<file path="config.mk">
export PLATFORM = ihp-sg13g2
export DESIGN_NAME = pc_gen
export DESIGN_NICKNAME = d
export VERILOG_FILES = /design/src/rtl/pc_gen_pkg.sv /design/src/rtl/return_address_stack.sv /design/src/rtl/pc_gen.sv
export SDC_FILE = /design/constraint.sdc
export NUM_CORES = 1
export LEC_CHECK = 0
export ABC_AREA = 0
export CORE_MARGIN = 20
export CORE_UTILIZATION = 49
export CTS_CLUSTER_DIAMETER = 40
export DETAILED_ROUTE_END_ITERATION = 10
export DONT_BUFFER_PORTS = 1
export PLACE_DENSITY = 0.65
export SLEW_MARGIN = 30
export SYNTH_ARGS = -nofsm -noshare
export SYNTH_HDL_FRONTEND = slang
export SYNTH_SLANG_ARGS = --single-unit
</file>
<file path="constraint.sdc">
create_clock -name clk -period 1.9 [get_ports clk]
set_input_delay 0.19 -clock clk [delete_from_list [all_inputs] [get_ports clk]]
set_output_delay 0.19 -clock clk [all_outputs]
set_load 0.02 [all_outputs]
</file>
<file path="src/rtl/pc_gen_pkg.sv">
// Shared types and helpers for the fetch-stage PC generator.
package pc_gen_pkg;

  typedef enum logic [2:0] {
    SRC_SEQ  = 3'd0,
    SRC_RET  = 3'd1,
    SRC_PEND = 3'd2,
    SRC_JUMP = 3'd3,
    SRC_TRAP = 3'd4
  } pc_src_t;

  function automatic int clog2(input int value);
    int r;
    r = 0;
    while ((1 << r) < value) r++;
    return r;
  endfunction

endpackage

</file>
<file path="src/rtl/return_address_stack.sv">
// Circular return-address stack with saturating count; oldest entry is
// overwritten when full. Top of stack is read combinationally.
module return_address_stack
  import pc_gen_pkg::*;
#(
  parameter int XLEN      = 32,
  parameter int RAS_DEPTH = 4
) (
  input  logic            clk,
  input  logic            reset,
  input  logic            push,
  input  logic            pop,
  input  logic [XLEN-1:0] push_data,
  output logic [XLEN-1:0] top,
  output logic            empty,
  output logic            full
);

  localparam int PW = clog2(RAS_DEPTH);
  localparam int CW = PW + 1;

  logic [XLEN-1:0] entry_reg [RAS_DEPTH];
  logic [PW-1:0]   ptr_reg;
  logic [CW-1:0]   count_reg;
  logic [PW-1:0]   top_idx;
  logic            do_pop;
  logic            replace;

  // ptr_reg names the next free slot, which is also the oldest slot when full.
  assign top_idx = ptr_reg - PW'(1);
  assign top     = entry_reg[top_idx];
  assign empty   = (count_reg == '0);
  assign full    = (count_reg == CW'(RAS_DEPTH));
  assign do_pop  = pop & ~empty;
  assign replace = push & do_pop;

  genvar gi;
  generate
    for (gi = 0; gi < RAS_DEPTH; gi++) begin : g_entry
      always_ff @(posedge clk) begin
        if (reset) begin
          entry_reg[gi] <= '0;
        end else if (replace && top_idx == PW'(gi)) begin
          entry_reg[gi] <= push_data;
        end else if (push && !do_pop && ptr_reg == PW'(gi)) begin
          entry_reg[gi] <= push_data;
        end
      end
    end
  endgenerate

  always_ff @(posedge clk) begin
    if (reset) begin
      ptr_reg   <= '0;
      count_reg <= '0;
    end else if (replace) begin
      ptr_reg   <= ptr_reg;
      count_reg <= count_reg;
    end else if (push) begin
      ptr_reg <= ptr_reg + PW'(1);
      if (!full) count_reg <= count_reg + CW'(1);
    end else if (do_pop) begin
      ptr_reg   <= ptr_reg - PW'(1);
      count_reg <= count_reg - CW'(1);
    end
  end

endmodule

</file>
<file path="src/rtl/pc_gen.sv">
// Fetch PC generator: source selection, sequential PC register, held
// redirect across stalls, and return prediction from the RAS.
module pc_gen
  import pc_gen_pkg::*;
#(
  parameter int              XLEN         = 32,
  parameter logic [XLEN-1:0] RESET_VECTOR = '0,
  parameter int              STEP         = 4,
  parameter int              RAS_DEPTH    = 4
) (
  input  logic            clk,
  input  logic            reset,
  input  logic            trap_en,
  input  logic [XLEN-1:0] trap_address,
  input  logic            jump_en,
  input  logic [XLEN-1:0] jump_address,
  input  logic            ret_en,
  input  logic            call_en,
  input  logic [XLEN-1:0] call_link,
  input  logic            stall,
  output logic [XLEN-1:0] pc,
  output logic [2:0]      pc_src,
  output logic            pending,
  output logic            ras_empty
);

  logic [XLEN-1:0] pc_reg;
  logic            pending_reg;
  logic            pending_trap_reg;
  logic [XLEN-1:0] pending_addr_reg;
  logic [XLEN-1:0] ras_top;
  logic            ras_full;
  logic            ras_push;
  logic            ras_pop;
  pc_src_t         sel;

  // A held redirect only takes effect once the front end is moving again.
  always_comb begin
    sel = SRC_SEQ;
    pc  = pc_reg;
    if (reset) begin
      sel = SRC_SEQ;
      pc  = RESET_VECTOR;
    end else if (trap_en) begin
      sel = SRC_TRAP;
      pc  = trap_address;
    end else if (jump_en) begin
      sel = SRC_JUMP;
      pc  = jump_address;
    end else if (pending_reg && !stall) begin
      sel = SRC_PEND;
      pc  = pending_addr_reg;
    end else if (ret_en && !ras_empty) begin
      sel = SRC_RET;
      pc  = ras_top;
    end
  end

  assign pc_src   = sel;
  assign pending  = pending_reg;
  assign ras_push = ~reset & ~stall & call_en;
  assign ras_pop  = ~reset & ~stall & (sel == SRC_RET);

  always_ff @(posedge clk) begin
    if (reset) begin
      pc_reg           <= RESET_VECTOR;
      pending_reg      <= 1'b0;
      pending_trap_reg <= 1'b0;
      pending_addr_reg <= '0;
    end else if (stall) begin
      if (trap_en) begin
        pending_reg      <= 1'b1;
        pending_trap_reg <= 1'b1;
        pending_addr_reg <= trap_address;
      end else if (jump_en && !(pending_reg && pending_trap_reg)) begin
        pending_reg      <= 1'b1;
        pending_trap_reg <= 1'b0;
        pending_addr_reg <= jump_address;
      end
    end else begin
      pc_reg           <= pc + XLEN'(STEP);
      pending_reg      <= 1'b0;
      pending_trap_reg <= 1'b0;
    end
  end

  return_address_stack #(
    .XLEN      (XLEN),
    .RAS_DEPTH (RAS_DEPTH)
  ) u_ras (
    .clk       (clk),
    .reset     (reset),
    .push      (ras_push),
    .pop       (ras_pop),
    .push_data (call_link),
    .top       (ras_top),
    .empty     (ras_empty),
    .full      (ras_full)
  );

endmodule

</file>
Yosys cells after proc, flatten, opt, wreduce, memory -nomap -nowiden
Memories as Yosys holds them, arrays and structs flattened.
Index checks and enable logic that the tools add are counted.
Widths: inputs -> output; s select.
Word-level totals
  bits in registers: 71
  latch bits: 0
  RAM bits: 128
  ROM bits: 0
  bits of input ports: 103
  output and inout bits: 37
  word-level logic and storage cells: 123
  memories: 1
Operators by class
  add/sub/neg operators: 5
  $mul: 0
  div/mod/pow operators: 0
  order comparisons: 0
  equality and inequality tests: 9
  shift-type cells: 0
  multiplexer cells: 59
  bitwise operators: 17
  reduce and logical (&&, ||, !) cells: 26
Memories
  u_ras.entry_reg: depth 4, bits a word 32, rd ports 1, clocked after Yosys merged registers in 0, wr ports 4, RTL line return_address_stack.sv:22  | logic [XLEN-1:0] entry_reg [RAS_DEPTH];
Operators by type and width (number)
  $mux 32: 15
  $mux 1: 35
  $add 32x3->32 const B: 1
  $mux 3: 5
  $logic_and 1x1->1: 13
  $eq 2x2->1 const B: 4
  $mux 2: 4
  $or 1x1->1: 8
  $and 1x1->1: 5
  $eq 2x1->1 const B: 2
  $logic_not 1->1: 4
  $logic_not 2->1: 2
  $not 1->1: 4
  $reduce_and 2->1: 2
  $reduce_bool 2->1: 2
  $add 3x1->3 const B: 1
  $eq 3x1->1 const B: 1
  $eq 3x3->1 const B: 1
  $logic_not 3->1: 1
  $reduce_and 3->1: 1
  $sub 3x1->3 const B: 1
  $add 2x1->2 const B: 1
  $ne 2x2->1 const B: 1
  $reduce_or 2->1: 1
  $sub 2x1->2 const B: 1

Depth between registers and ports, before layout
Gate-level depths: netlist of the first run.
  depth after elaboration: 19
  gate-level depth with buffers: 14
  gate-level depth less buffers: 10

Hierarchy
From an unflattened synthesis of the first run, not the netlist that was laid out.
Unflattened totals
  cell total of the unflattened synthesis: 1168
  area, all modules: 21353.3 um^2
By module, submodules not included
  return_address_stack: times used 1, cells each 512, area an instance 12181.9 um^2, seq. area each 6515.5 um^2
  pc_gen: times used 1, cells each 656, area an instance 9171.4 um^2, seq. area each 3233.3 um^2

Least setup slack after synthesis of the first run
OpenSTA, ideal clock, no wires.
  kind: register to register
  from: register u_ras.count_reg[0]
  to: register pc_reg[27]
  setup time: 0.131 ns
  data arrival time: 1.900 ns
  required time: 1.769 ns
  setup slack: -0.131 ns
  cell stages (with the launch flop): 14
  buffers on the path: 5
  period minus slack after synthesis: 2.031 ns
  cell sequence: dfrbpq_1 > buf_8 > or3_2 > buf_8 > nand2_2 > buf_8 > buf_8 > a221oi_1 > nor3_1 > nand4_1 > nor3_2 > buf_8 > and4_1 > nor4_2
On the way
  cells in the longest elaborated chain, start to end: 9
RTL lines
  start: declaration: RTL line return_address_stack.sv:24  | logic [CW-1:0] count_reg;
  start signal: assignment: RTL line return_address_stack.sv:58  | count_reg <= count_reg;
  start signal: assignment: RTL line return_address_stack.sv:61  | if (!full) count_reg <= count_reg + CW'(1);
  start signal: assignment: RTL line return_address_stack.sv:64  | count_reg <= count_reg - CW'(1);
  $logic_not 3->1: RTL line return_address_stack.sv:32  | assign empty = (count_reg == '0);
  $logic_not 1->1: RTL line pc_gen.sv:53  | end else if (ret_en && !ras_empty) begin
  $logic_and 1x1->1: RTL line pc_gen.sv:53
  $mux 32: RTL line pc_gen.sv:53
  $mux 32: RTL line pc_gen.sv:50  | end else if (pending_reg && !stall) begin
  $mux 32: RTL line pc_gen.sv:47  | end else if (jump_en) begin
  $mux 32: RTL line pc_gen.sv:44  | end else if (trap_en) begin
  $mux 32: RTL line pc_gen.sv:41  | if (reset) begin
  named net pc[15]: RTL line pc_gen.sv:21  | output logic [XLEN-1:0] pc,
  $add 32x3->32: RTL line pc_gen.sv:81  | pc_reg <= pc + XLEN'(STEP);
  end signal: assignment: RTL line pc_gen.sv:81
  end: declaration: RTL line pc_gen.sv:27  | logic [XLEN-1:0] pc_reg;
The timed path passes the listed nets, and every way through them passes these cells.
A chain may end at the register's enable or synchronous reset.

Worst setup path in the final report of the first run
  from: register u_ras.count_reg[2]
  to: output pc[31]
On the way
  cells in the longest elaborated chain, start to end: 8
RTL lines (RTL line)
  $logic_not 3->1: return_address_stack.sv:32
  $logic_not 1->1: pc_gen.sv:53
  $logic_and 1x1->1: pc_gen.sv:53
  $mux 32: pc_gen.sv:53
  $mux 32: pc_gen.sv:50
  $mux 32: pc_gen.sv:47
  $mux 32: pc_gen.sv:44
  $mux 32: pc_gen.sv:41
  end: declaration: pc_gen.sv:21
Every way passes these cells.

==> results.rst, run 1 <==
.. list-table::
   :header-rows: 1

   * - Metric
     - Value
   * - Worst-case setup margin in the final layout
     - -0.00745 ns
   * - Maximum number of pins on one net before global-route repair
     - 210
   * - Count of filler cells inserted in the layout
     - 2286
   * - Wire length of the first global-routing pass
     - about 74000 um
   * - Port-buffer cells
     - 0
   * - Share of the cycle needed by the critical path after routing
     - 100%
   * - Worst hold margin
     - -0.0250 ns
   * - Peak supply drop
     - 10700 uV
   * - CP Data Required Time
     - 1.71 ns
   * - Overflow left after global routing
     - 0
   * - Metal2 wire length
     - 24100 um
   * - Area of combinational cells with multiple inputs
     - 0.0108 sq mm
   * - CTS tree
     - built
   * - Finished layout cell area
     - about 0.027 sq mm
   * - Class of the most critical setup path
     - flop to output pin
   * - Max-fanout violation count
     - 1
   * - Count of placed standard cells in the final layout, fillers left out
     - 1783
   * - Number of diodes
     - 0
   * - Final worst clock skew
     - 0.00978 ns
   * - Kind of cell with the highest combined delay on the critical path
     - buffers and inverters
   * - Most frequent cells in the layout
     - sg13g2_tiehi (199), sg13g2_dfrbpq_1 (196), sg13g2_o21ai_1 (173)
   * - Worst-path cell chain
     - or3_2 -> inv_8 -> nor2_2 -> buf_8 -> mux2_1 -> o21ai_1 -> a221oi_1 -> buf_2 -> buf_8
   * - Unrepaired setup endpoints after global routing
     - true
   * - Delay of the slowest critical-path stage
     - between 0.2 and 0.3 ns
   * - Mean area per synthesized cell
     - 15.9 sq um
   * - Number of antenna violations at the first check in global routing
     - 0
   * - Post-synth top area cell
     - sg13g2_dfrbpq_1
   * - Clock Path Buffers
     - 3
   * - Share of cells above drive strength 1
     - 11.3%
   * - Remaining routing DRC violations
     - 0
   * - Clock buffer count from CTS
     - 49
   * - Number of pins exceeding their max-slew limit in the final report
     - 0
   * - Die Span X
     - approximately 250 um
   * - Register area
     - between 0.009 and 0.01 sq mm
   * - Average wire length per cell after detail routing
     - 27.7 um
   * - Number of clock sinks
     - 199
   * - Num rows
     - 55
   * - Seq/Total Area, Yosys
     - 44.5%
   * - Setup tns final
     - -0.00745 ns
   * - Max-slew headroom
     - around 87%
   * - Transition time of the tightest slew-check pin
     - 0.322 ns
   * - Max FFs per register
     - 128
   * - Number of H-tree branching levels
     - 5
   * - Number of distinct standard cells referenced by the synthesized netlist
     - 40
   * - Most frequent standard cell in the layout excluding fill and tap cells
     - sg13g2_tiehi
   * - Startpoint types
     - flop
   * - I/O pins
     - 140
   * - Clock latency reported for the late side of the worst-skew pair
     - about 0.38 ns
   * - Summed instance area of the synthesized netlist
     - 0.0219 sq mm
   * - Initial Utilization
     - roughly 50%
   * - Worst-path cell with the longest stage delay
     - sg13g2_a221oi_1
   * - Post-Synthesis Cells
     - 1375
   * - Well Taps
     - 0
   * - Area growth, synth to finish
     - 24.0%
   * - Critical path's most frequent cell
     - sg13g2_buf_8
   * - Register bit count reported by yosys
     - 199
   * - Violations in the final reports
     - negative hold slack, max-fanout violations, negative setup slack
   * - Routed length on Metal4
     - 1450 um
   * - Share of Yosys cell area claimed by the top area cell type
     - 44.5%
   * - Standby leakage power
     - 1.20 uW
   * - Estimated wirelength of the detail-placed design
     - 34800 um
   * - Clock Tree Root
     - sg13g2_buf_8
   * - Placed inst area
     - approximately 0.024 sq mm
   * - Top area cells in the synthesized netlist
     - sg13g2_dfrbpq_1 (45%), sg13g2_o21ai_1 (7.2%), sg13g2_mux4_1 (5.6%)
   * - Element type at the critical path end
     - output pin
   * - Buffers and inverters on the worst path
     - 4
   * - Final Setup Violations
     - 1
   * - Result of the run
     - finished with violations
   * - Ratio of total power to cell area
     - 396 mW/mm^2
   * - Remaining antenna violation count after routing
     - 0
   * - Synth Warn #
     - 1
   * - Detailed Route WL
     - 49400 um
   * - Placed insts
     - between 1500 and 2000
   * - Routed wire length on Metal3
     - 23800 um
   * - Routability-driven placement congestion ratio
     - 0.484
   * - Worst-path maximum fanout
     - 8
   * - Clk pin slew, worst setup/hold paths
     - roughly 0.03 ns
   * - Final Hold Viols
     - 1
   * - Total Die Area
     - 0.0632 sq mm
   * - Tot GR Track Use
     - 10.1%
   * - Routed via count divided by cell count
     - 5.92
   * - Timing-limited maximum frequency
     - 0.524 GHz
   * - Via Count
     - 10600
   * - Area of the core region
     - 0.0438 sq mm
   * - Iteration-0 DRC Markers
     - 590
   * - Top_reg_cell synth
     - sg13g2_dfrbpq_1
   * - Final worst path period need
     - 1.91 ns
   * - Die Height
     - 251 um
   * - Worst min path class
     - input port to flop
   * - Detailed Routing Iterations Pass 1
     - 4
   * - Final #Nets
     - 1880
   * - Critical Path AT
     - 1.72 ns
   * - Vias in the first global route
     - 10800
   * - Number of maximum-capacitance violations
     - 0
[power breakdown]
| group | internal, uW | switching, uW |
|---|---|---|
| combinational | 495 | 488 |
| clock | 2520 | 1340 |
| sequential | 5860 | 56.6 |
[cells in the mapped netlist, types with 15 or more instances]
master / n
sg13g2_dfrbpq_1: 199
sg13g2_o21ai_1: 173
sg13g2_nand2_1: 160
sg13g2_nand2b_1: 124
sg13g2_buf_1: 95
sg13g2_a21oi_1: 84
sg13g2_nor2_1: 76
sg13g2_nor2b_1: 74
sg13g2_nand3_1: 41
sg13g2_mux2_1: 36
sg13g2_inv_1: 32
sg13g2_mux4_1: 32
sg13g2_nand3b_1: 28
sg13g2_nand4_1: 21
sg13g2_nor3_1: 20
sg13g2_a221oi_1: 19
sg13g2_a22oi_1: 17
sg13g2_buf_2: 17
sg13g2_a21o_1: 15
sg13g2_and2_1: 15
[final timing paths]
kind	start	end	slack, ns	cells past startpoint
worst max-delay path	u_ras.count_reg[2]	pc[31]	-0.007	9
worst min-delay path	reset	pc_reg[6]	-0.03	1
worst max register to register	u_ras.ptr_reg[1]	pc_reg[28]	0.01	12
worst min register to register	u_ras.entry_reg[0][8]	u_ras.entry_reg[0][8]	0.30	2
[through the flow]
step                setup slack (ns)  util, %  total power [uW]
finish                      -0.00745     61.9             10800
global route                  -0.121     61.9             11100
CTS                          -0.0202     60.5             10700
detailed placement           -0.0802     54.1              6730
global placement             -0.0327     54.1              6720
floorplan                     0.0102        -              6620
[cells by family (layout without fill, tap and decap cells)]
family                    count (synthesis)  in the layout  synth area share (%)
AOI/OAI and AO/OA                       310            310                  13.8
xor gates and xnor gates                 12             12                 0.796
buffers and inverters                   167            377                  6.66
DFF                                     199            199                  44.5
muxes                                    68             68                  8.56
other                                     1            199                0.0332
and+or+nand+nor                         618            618                  25.6
[timing repair]
item | CTS | global route
hold endpoints to repair | 179 | 0
endpoints found under the setup margin | 22 | 69
hold buffers | 59 | 0
resized for setup | 23 | 72
pin swaps | 12 | 42
gates cloned | 0 | 0
setup buffers | 16 | 32
[layout make-up]
class / instances / area share [%]
Timing Repair Buffer: 286 / 12.4
Multi-Input combinational cell: 1008 / 39.9
Inverter: 34 / 0.756
Sequential cell: 199 / 36.0
Clock buffer: 50 / 5.57
Tie cell: 199 / 5.32
Clock inverter: 7 / 0.140
[metal layers]
layer	share of wire [%]	GRT usage, %	up-vias
Metal5	0.040	0	-
Metal3	48	17.6	198
Metal1	-	-	5535
Metal2	49	23.0	4825
Metal4	2.9	0.292	2
Note: power is estimated with default switching activity, not from simulation.
==> run 2, diff against run 1 <==
--- a/config.mk
+++ b/config.mk
@@ -12,6 +12,7 @@
 export DETAILED_ROUTE_END_ITERATION = 10
 export DONT_BUFFER_PORTS = 1
 export PLACE_DENSITY = 0.65
+export SETUP_SLACK_MARGIN = 0.05
 export SLEW_MARGIN = 30
 export SYNTH_ARGS = -nofsm -noshare
 export SYNTH_HDL_FRONTEND = slang
==> run 2 against run 1 <==
Compared with the run above: the run still ends with negative hold slack, max-fanout violations, negative setup slack unresolved; final area increased by 2.1%; via count increased by 2.2%; global-route usage increased by 0.22 points; highest routed layer unchanged; register-to-register slack got worse by 0.06 ns; sequential share of layout area decreased by 0.73 points; routed wire length increased by 3.3%; sequential cell count unchanged; clock power about the same; final cell count increased by 0.39%; critical path depth increased by 5; largest power group unchanged; combinational power increased by 4%; fmax decreased by 2.4%.
==> results.rst, run 2 (synthesis results as in run 1) <==
.. list-table::
   :header-rows: 1

   * - Metric
     - Value
   * - Result of the run
     - finished with violations (unchanged)
   * - Violations in the final reports
     - negative hold slack, max-fanout violations, negative setup slack (unchanged)
   * - Clock Tree Root
     - sg13g2_buf_8 (unchanged)
   * - Max FFs per register
     - 128 (unchanged)
   * - Final worst clock skew
     - 0.00443 ns (was 0.00978 ns)
   * - Share of cells above drive strength 1
     - 12.8% (was 11.3%)
   * - Well Taps
     - 0 (unchanged)
   * - Clock buffer count from CTS
     - 49 (unchanged)
   * - Number of H-tree branching levels
     - 5 (unchanged)
   * - Worst min path class
     - input port to flop (unchanged)
   * - Crit path launch
     - pending (was u_ras.count_reg[2])
   * - Number of clock sinks
     - 199 (unchanged)
   * - Final Setup Violations
     - 15 (was 1)
   * - Tot GR Track Use
     - 10.3% (was 10.1%)
   * - Ratio of total power to cell area
     - 390 mW/mm^2 (was 396 mW/mm^2)
   * - Most frequent standard cell in the layout excluding fill and tap cells
     - sg13g2_tiehi (unchanged)
   * - Worst hold margin
     - -0.0404 ns (was -0.0250 ns)
   * - Class of the most critical setup path
     - flop to flop (was flop to output pin)
   * - Worst-path maximum fanout
     - 7 (was 8)
   * - Final Hold Viols
     - 9 (was 1)
   * - Total Die Area
     - 0.0632 sq mm (unchanged)
   * - Remaining routing DRC violations
     - 0 (unchanged)
   * - Final worst path period need
     - 1.95 ns (was 1.91 ns)
   * - Detailed Route WL
     - 51100 um (was 49400 um)
   * - Peak supply drop
     - 12200 uV (was 10700 uV)
   * - Startpoint types
     - flop (unchanged)
   * - Element type at the critical path end
     - flop (was output pin)
   * - Wire length of the first global-routing pass
     - 75000 um (was 73800 um)
   * - Timing-limited maximum frequency
     - 0.512 GHz (was 0.524 GHz)
   * - Detailed Routing Iterations Pass 1
     - 5 (was 4)
   * - Vias in the first global route
     - 10800 (about the same)
   * - Most frequent cells in the layout
     - sg13g2_tiehi (199), sg13g2_dfrbpq_1 (196), sg13g2_o21ai_1 (173) (unchanged)
   * - Minimum setup slack among reg-to-reg paths
     - -0.05 ns (was 0.01 ns)
   * - Maximum number of pins on one net before global-route repair
     - 199 (was 210)
   * - Clock latency reported for the late side of the worst-skew pair
     - 0.38 ns (about the same)
   * - Initial Utilization
     - 50.0% (unchanged)
   * - Routed wire length on Metal3
     - 23700 um (was 23800 um)
   * - Overflow left after global routing
     - 0 (unchanged)
   * - Iteration-0 DRC Markers
     - 694 (was 590)
   * - Finished layout cell area
     - 0.0277 sq mm (was 0.0271 sq mm)
   * - Max-slew headroom
     - 87.0% (was 87.1%)
   * - Total power of the final layout
     - 10800 uW (about the same)
   * - Number of antenna violations at the first check in global routing
     - 0 (unchanged)
   * - Final #Nets
     - 1887 (was 1880)
   * - Max-fanout violation count
     - 1 (unchanged)
   * - Die Span X
     - 251 um (unchanged)
   * - Remaining antenna violation count after routing
     - 0 (unchanged)
   * - Critical R2R Launch
     - pending (was u_ras.ptr_reg[1])
   * - Placed inst area
     - 0.0238 sq mm (was 0.0237 sq mm)
   * - Clk pin slew, worst setup/hold paths
     - 0.03 ns (about the same)
   * - Estimated wirelength of the detail-placed design
     - 35800 um (was 34800 um)
   * - Routability-driven placement congestion ratio
     - 0.489 (was 0.484)
   * - I/O pins
     - 140 (unchanged)
   * - Via Count
     - 10800 (was 10600)
   * - End of the worst register-to-register path
     - pc_reg[31] (was pc_reg[28])
   * - Destination of the critical timing path
     - pc_reg[31] (was pc[31])
   * - Share of the cycle needed by the critical path after routing
     - 103% (was 100%)
   * - Number of pins exceeding their max-slew limit in the final report
     - 0 (unchanged)
   * - Number of maximum-capacitance violations
     - 0 (unchanged)
   * - Standby leakage power
     - 1.20 uW (about the same)
   * - Unrepaired setup endpoints after global routing
     - true (unchanged)
   * - Critical Path AT
     - 2.19 ns (was 1.72 ns)
   * - Port-buffer cells
     - 0 (unchanged)
   * - Number of diodes
     - 0 (unchanged)
   * - Average wire length per cell after detail routing
     - 28.5 um (was 27.7 um)
   * - Routed via count divided by cell count
     - 6.03 (was 5.92)
   * - Routed length on Metal4
     - 1860 um (was 1450 um)
   * - Metal2 wire length
     - 25500 um (was 24100 um)
   * - Die Height
     - 251 um (unchanged)
   * - CTS tree
     - built (unchanged)
   * - Area of the core region
     - 0.0438 sq mm (unchanged)
   * - CP Data Required Time
     - 2.13 ns (was 1.71 ns)
   * - Num rows
     - 55 (unchanged)
   * - Length in cells of the worst reg-to-reg path
     - 14 (was 12)
   * - Area growth, synth to finish
     - 26.6% (was 24.0%)
   * - Transition time of the tightest slew-check pin
     - 0.326 ns (was 0.322 ns)
   * - Clock Path Buffers
     - 3 (unchanged)
   * - Worst-case setup margin in the final layout
     - -0.0536 ns (was -0.00745 ns)
-- run 2: cell types whose count changed in the layout (fill, tap and decap cells not counted), sizes merged --
cell	previous run	this run
buf	277	300
dlygate4sd3	59	43
-- run 2: worst min-delay path by stage --
stage | start | to | slack (ns) | depth (start not counted)
2_1_floorplan | pc_reg[8] | pc_reg[8] | 0.27 | 2
3_3_place_gp | pc_reg[14] | pc_reg[14] | 0.29 | 2
3_5_place_dp | pc_reg[8] | pc_reg[8] | 0.29 | 2
4_1_cts | stall | pc_reg[18] | 0.001 | 2
5_1_grt | trap_address[22] | pending_addr_reg[22] | 0.006 | 4
6_report | reset | pc_reg[18] | -0.04 | 1
-- run 2: layer usage --
metal   track usage [%]  vias up  share of wire, %
Metal1                -     5547                 -
Metal2             24.0     4947                50
Metal3             17.3      292                46
Metal4            0.563        4               3.6
Metal5                0        -             0.027
-- run 2: what timing repair did --
| item | in CTS | in global routing |
|---|---|---|
| setup endpoints to repair | 84 | 80 |
| gates resized for setup | 51 | 97 |
| hold endpoints to repair | 176 | 0 |
| pin swaps | 20 | 58 |
| setup buffers | 31 | 40 |
| hold buffers | 43 | 0 |
-- run 2: metrics by stage --
stage / setup WS (ns) / cells / util [%] / TNS, ns
2_1_floorplan: 0.0112 / 1573 / - / 0
3_3_place_gp: -0.109 / 1617 / 54.3 / -1.50
3_5_place_dp: -0.112 / 1617 / 54.3 / -1.43
4_1_cts: -0.00119 / 1748 / 60.8 / -0.00119
5_1_grt: -0.170 / 1790 / 63.2 / -3.55
6_report: -0.0536 / 1790 / 63.2 / -0.403
-- run 2: power breakdown --
part	total [uW]	switching, uW	internal (uW)
clock	3860	1340	2520
combinational	1020	503	521
sequential	5920	56.8	5860
-- run 2: layout make-up --
cell class | instances | area [sq um]
Clock buffer | 50 | 1510
Clock inverter | 7 | 38.1
Fill cell | 2170 | 16100
Inverter | 34 | 232
Multi-Input combinational cell | 1008 | 10900
Sequential cell | 199 | 9750
Tie cell | 199 | 1440
Timing Repair Buffer | 293 | 3850
-- run 2: critical path: stages, from the launching register on --
cell and delay [ns]:
sg13g2_dfrbpq_2 0.20, sg13g2_nor2b_2 0.09, sg13g2_buf_2 0.09, sg13g2_buf_8 0.08, sg13g2_nor4_2 0.19, sg13g2_buf_4 0.18
sg13g2_nand2_1 0.09, sg13g2_nand4_1 0.08, sg13g2_nand4_1 0.15, sg13g2_buf_2 0.15, sg13g2_nor3_2 0.10, sg13g2_buf_8 0.13
sg13g2_buf_16 0.08, sg13g2_a21o_1 0.10, sg13g2_nand4_1 0.10
==> run 3, diff against run 2 <==
--- a/config.mk
+++ b/config.mk
@@ -11,7 +11,8 @@
 export CTS_CLUSTER_DIAMETER = 40
 export DETAILED_ROUTE_END_ITERATION = 10
 export DONT_BUFFER_PORTS = 1
-export PLACE_DENSITY = 0.65
+export GPL_TIMING_DRIVEN = 0
+export PLACE_DENSITY = 0.62
 export SETUP_SLACK_MARGIN = 0.05
 export SLEW_MARGIN = 30
 export SYNTH_ARGS = -nofsm -noshare
==> constraint.sdc (replaced) <==
create_clock -name clk -period 2.5 [get_ports clk]
set_input_delay 0.25 -clock clk [delete_from_list [all_inputs] [get_ports clk]]
set_output_delay 0.25 -clock clk [all_outputs]
set_load 0.02 [all_outputs]
==> run 3 against run 2 <==
Compared with the run above: the run ends with max-fanout violations unresolved; register-to-register slack improved by 0.15 ns; first-iteration DRC count increased by 20%; sequential power decreased by 24%; clock-buffer cell count decreased by 1; clock skew increased by 0.0029 ns.
==> results.rst, run 3 (synthesis results as in run 1) <==
.. list-table::
   :header-rows: 1

   * - Metric
     - Value
   * - Via Count
     - 11700 (was 10800)
   * - Vias in the first global route
     - 11600 (was 10800)
   * - Detailed Route WL
     - 62800 um (was 51100 um)
   * - Result of the run
     - finished with violations (unchanged)
   * - Count of placed standard cells in the final layout, fillers left out
     - 1831 (was 1790)
   * - Die Height
     - 251 um (unchanged)
   * - Routability-driven placement congestion ratio
     - 0.488 (was 0.489)
   * - Final worst path period need
     - 2.40 ns (was 1.95 ns)
   * - P_int
     - 6760 uW (was 8900 uW)
   * - Final Util
     - 62.9% (was 63.2%)
   * - Remaining routing DRC violations
     - 0 (unchanged)
   * - Initial Utilization
     - 50.0% (unchanged)
   * - Number of pins exceeding their max-slew limit in the final report
     - 0 (unchanged)
   * - Critical Path AT
     - 2.65 ns (was 2.19 ns)
   * - Timing-limited maximum frequency
     - 0.416 GHz (was 0.512 GHz)
   * - Remaining antenna violation count after routing
     - 0 (unchanged)
   * - Unrepaired setup endpoints after global routing
     - true (unchanged)
   * - Worst-path cell with the longest stage delay
     - sg13g2_nor3_2 (was sg13g2_dfrbpq_2)
   * - Worst-case setup margin in the final layout
     - 0.0960 ns (was -0.0536 ns)
   * - Minimum setup slack among reg-to-reg paths
     - 0.1 ns (was -0.05 ns)
   * - Most frequent cells in the layout
     - sg13g2_buf_1 (199), sg13g2_tiehi (199), sg13g2_dfrbpq_1 (194) (was sg13g2_tiehi (199), sg13g2_dfrbpq_1 (196), sg13g2_o21ai_1 (173))
   * - Critical R2R Launch
     - pending (unchanged)
   * - Share of cells above drive strength 1
     - 10.8% (was 12.8%)
   * - Clock Tree Root
     - sg13g2_buf_8 (unchanged)
   * - Port-buffer cells
     - 0 (unchanged)
   * - Number of antenna violations at the first check in global routing
     - 0 (unchanged)
   * - Standby leakage power
     - 1.18 uW (was 1.20 uW)
   * - Number of maximum-capacitance violations
     - 0 (unchanged)
   * - Number of clock sinks
     - 199 (unchanged)
   * - Max-slew headroom
     - 78.4% (was 87.0%)
   * - Placed insts
     - 1687 (was 1617)
   * - Peak supply drop
     - 6800 uV (was 12200 uV)
   * - Area of the core region
     - 0.0438 sq mm (unchanged)
   * - Final Setup Violations
     - 0 (was 15)
   * - Clock buffer count from CTS
     - 49 (unchanged)
   * - Total Die Area
     - 0.0632 sq mm (unchanged)
   * - Final Hold Viols
     - 0 (was 9)
   * - Max FFs per register
     - 128 (unchanged)
   * - Startpoint of the most critical hold path
     - trap_address[27] (was reset)
   * - Total power of the final layout
     - 8340 uW (was 10800 uW)
   * - Clk pin slew, worst setup/hold paths
     - 0.03 ns (about the same)
   * - Die Span X
     - 251 um (unchanged)
   * - Maximum number of pins on one net before global-route repair
     - 17 (was 199)
   * - Class of the most critical setup path
     - flop to flop (unchanged)
   * - Num rows
     - 55 (unchanged)
   * - Tot GR Track Use
     - 12.9% (was 10.3%)
   * - Crit path launch
     - pending (unchanged)
   * - CP Data Required Time
     - 2.74 ns (was 2.13 ns)
   * - Area growth, synth to finish
     - 26.0% (was 26.6%)
   * - Ratio of total power to cell area
     - 303 mW/mm^2 (was 390 mW/mm^2)
   * - Clock Power Share
     - 35.5% (was 35.7%)
   * - Share of the cycle needed by the critical path after routing
     - 96.2% (was 103%)
   * - Sequential share of power
     - 53.9% (was 54.8%)
   * - Overflow left after global routing
     - 0 (unchanged)
   * - Worst-path cell chain
     - buf_8 -> buf_16 -> nand2b_1 -> buf_2 -> buf_8 -> buf_8 -> buf_16 -> o21ai_1 -> a221oi_1 -> nor3_2 -> nand3_1 -> buf_2 -> buf_8 -> buf_1 -> nor3_2 -> and4_1 -> nor4_2 (was nor2b_2 -> buf_2 -> buf_8 -> nor4_2 -> buf_4 -> nand2_1 -> nand4_1 -> nand4_1 -> buf_2 -> nor3_2 -> buf_8 -> buf_16 -> a21o_1 -> nand4_1)
   * - Relative contribution of combinational cells to total power
     - 10.6% (was 9.5%)
   * - Max-fanout violation count
     - 1 (unchanged)
   * - Routed via count divided by cell count
     - 6.39 (was 6.03)
   * - Net switching power of the design
     - 1580 uW (was 1900 uW)
   * - Well Taps
     - 0 (unchanged)
   * - Worst min path class
     - input port to flop (unchanged)
   * - Wire length of the first global-routing pass
     - 90100 um (was 75000 um)
   * - Element type at the critical path end
     - flop (unchanged)
   * - Iteration-0 DRC Markers
     - 832 (was 694)
   * - Average wire length per cell after detail routing
     - 34.3 um (was 28.5 um)
   * - Violations in the final reports
     - max-fanout violations (was negative hold slack, max-fanout violations, negative setup slack)
   * - Delay of the slowest critical-path stage
     - 0.38 ns (was 0.20 ns)
   * - Clock Path Buffers
     - 3 (unchanged)
   * - Detailed Routing Iterations Pass 1
     - 5 (unchanged)
   * - Estimated wirelength of the detail-placed design
     - 49800 um (was 35800 um)
   * - Worst-path maximum fanout
     - 8 (was 7)
   * - Final #Nets
     - 1929 (was 1887)
   * - Number of diodes
     - 0 (unchanged)
   * - Net switching share of the total power
     - 18.9% (was 17.6%)
   * - I/O pins
     - 140 (unchanged)
   * - Clock latency reported for the late side of the worst-skew pair
     - 0.38 ns (about the same)
   * - Worst setup slack after placement
     - -1.50 ns (was -0.112 ns)
   * - Final worst clock skew
     - 0.00731 ns (was 0.00443 ns)
   * - Startpoint types
     - flop (unchanged)
   * - Critical path's most frequent cell
     - sg13g2_buf_8 (was sg13g2_nand4_1)
   * - Transition time of the tightest slew-check pin
     - 0.542 ns (was 0.326 ns)
   * - Number of H-tree branching levels
     - 5 (unchanged)
   * - CTS tree
     - built (unchanged)
   * - Setup tns final
     - 0 ns (was -0.403 ns)
[run 3: cell count changes in the layout (fill, tap and decap cells not counted), sizes merged]
cell         change
buf             +52
dlygate4sd3     -11
[run 3: timing repair]
action / 4_1_cts / 5_1_grt
setup buffers: 19 / 39
gates resized for setup: 79 / 61
hold endpoints to repair: 128 / 0
endpoints found under the setup margin: 173 / 171
hold buffers: 32 / 0
pin swaps: 21 / 34
[run 3: worst paths after layout]
kind / depth (start not counted) / end
worst max-delay path: 17 / pc_reg[25]
worst min-delay path: 4 / pending_addr_reg[27]
worst max register to register: 17 / pc_reg[25]
worst min register to register: 2 / u_ras.entry_reg[0][21]
[run 3: critical path, delay by kind of cell, from the launching register on]
family | cells | cell delay (ns)
compound gates | 2 | 0.19
buf+inv | 9 | 0.80
flops | 1 | 0.24
simple gates | 6 | 1.02
[run 3: power by group through the flow]
stage | Clock (uW) | Sequential, uW | Combinational (uW)
floorplan | 0 | 4520 | 514
global placement | 0 | 4530 | 682
detailed placement | 0 | 4530 | 733
CTS | 2970 | 4500 | 820
global route | 3100 | 4500 | 951
finish | 2960 | 4500 | 885
[run 3: layout make-up]
class	instances	area [sq um]
plain buffers	131	1410
clock buffers	49	1500
clock inverters	7	38.1
fillers	2299	16200
inverters	34	207
multi-input cells	1008	10800
flip-flops and latches	199	9760
tie cells	199	1440
repair buffers	204	2420
[run 3: stage by stage]
stage,area (sq um),hold WS (ns)
after floorplan,23300,0.271
after global placement,23300,0.287
after detailed placement,24100,0.292
after CTS,26800,0.0648
after global routing,27600,0.0726
final,27600,0.0891
[run 3: metal layers]
layer	global-route usage (%)	vias to the layer above	wire length (um)
Metal1	-	5645	-
Metal2	32.3	5524	30600
Metal3	20.0	533	27500
Metal5	0	-	33
Metal4	0.827	6	4670
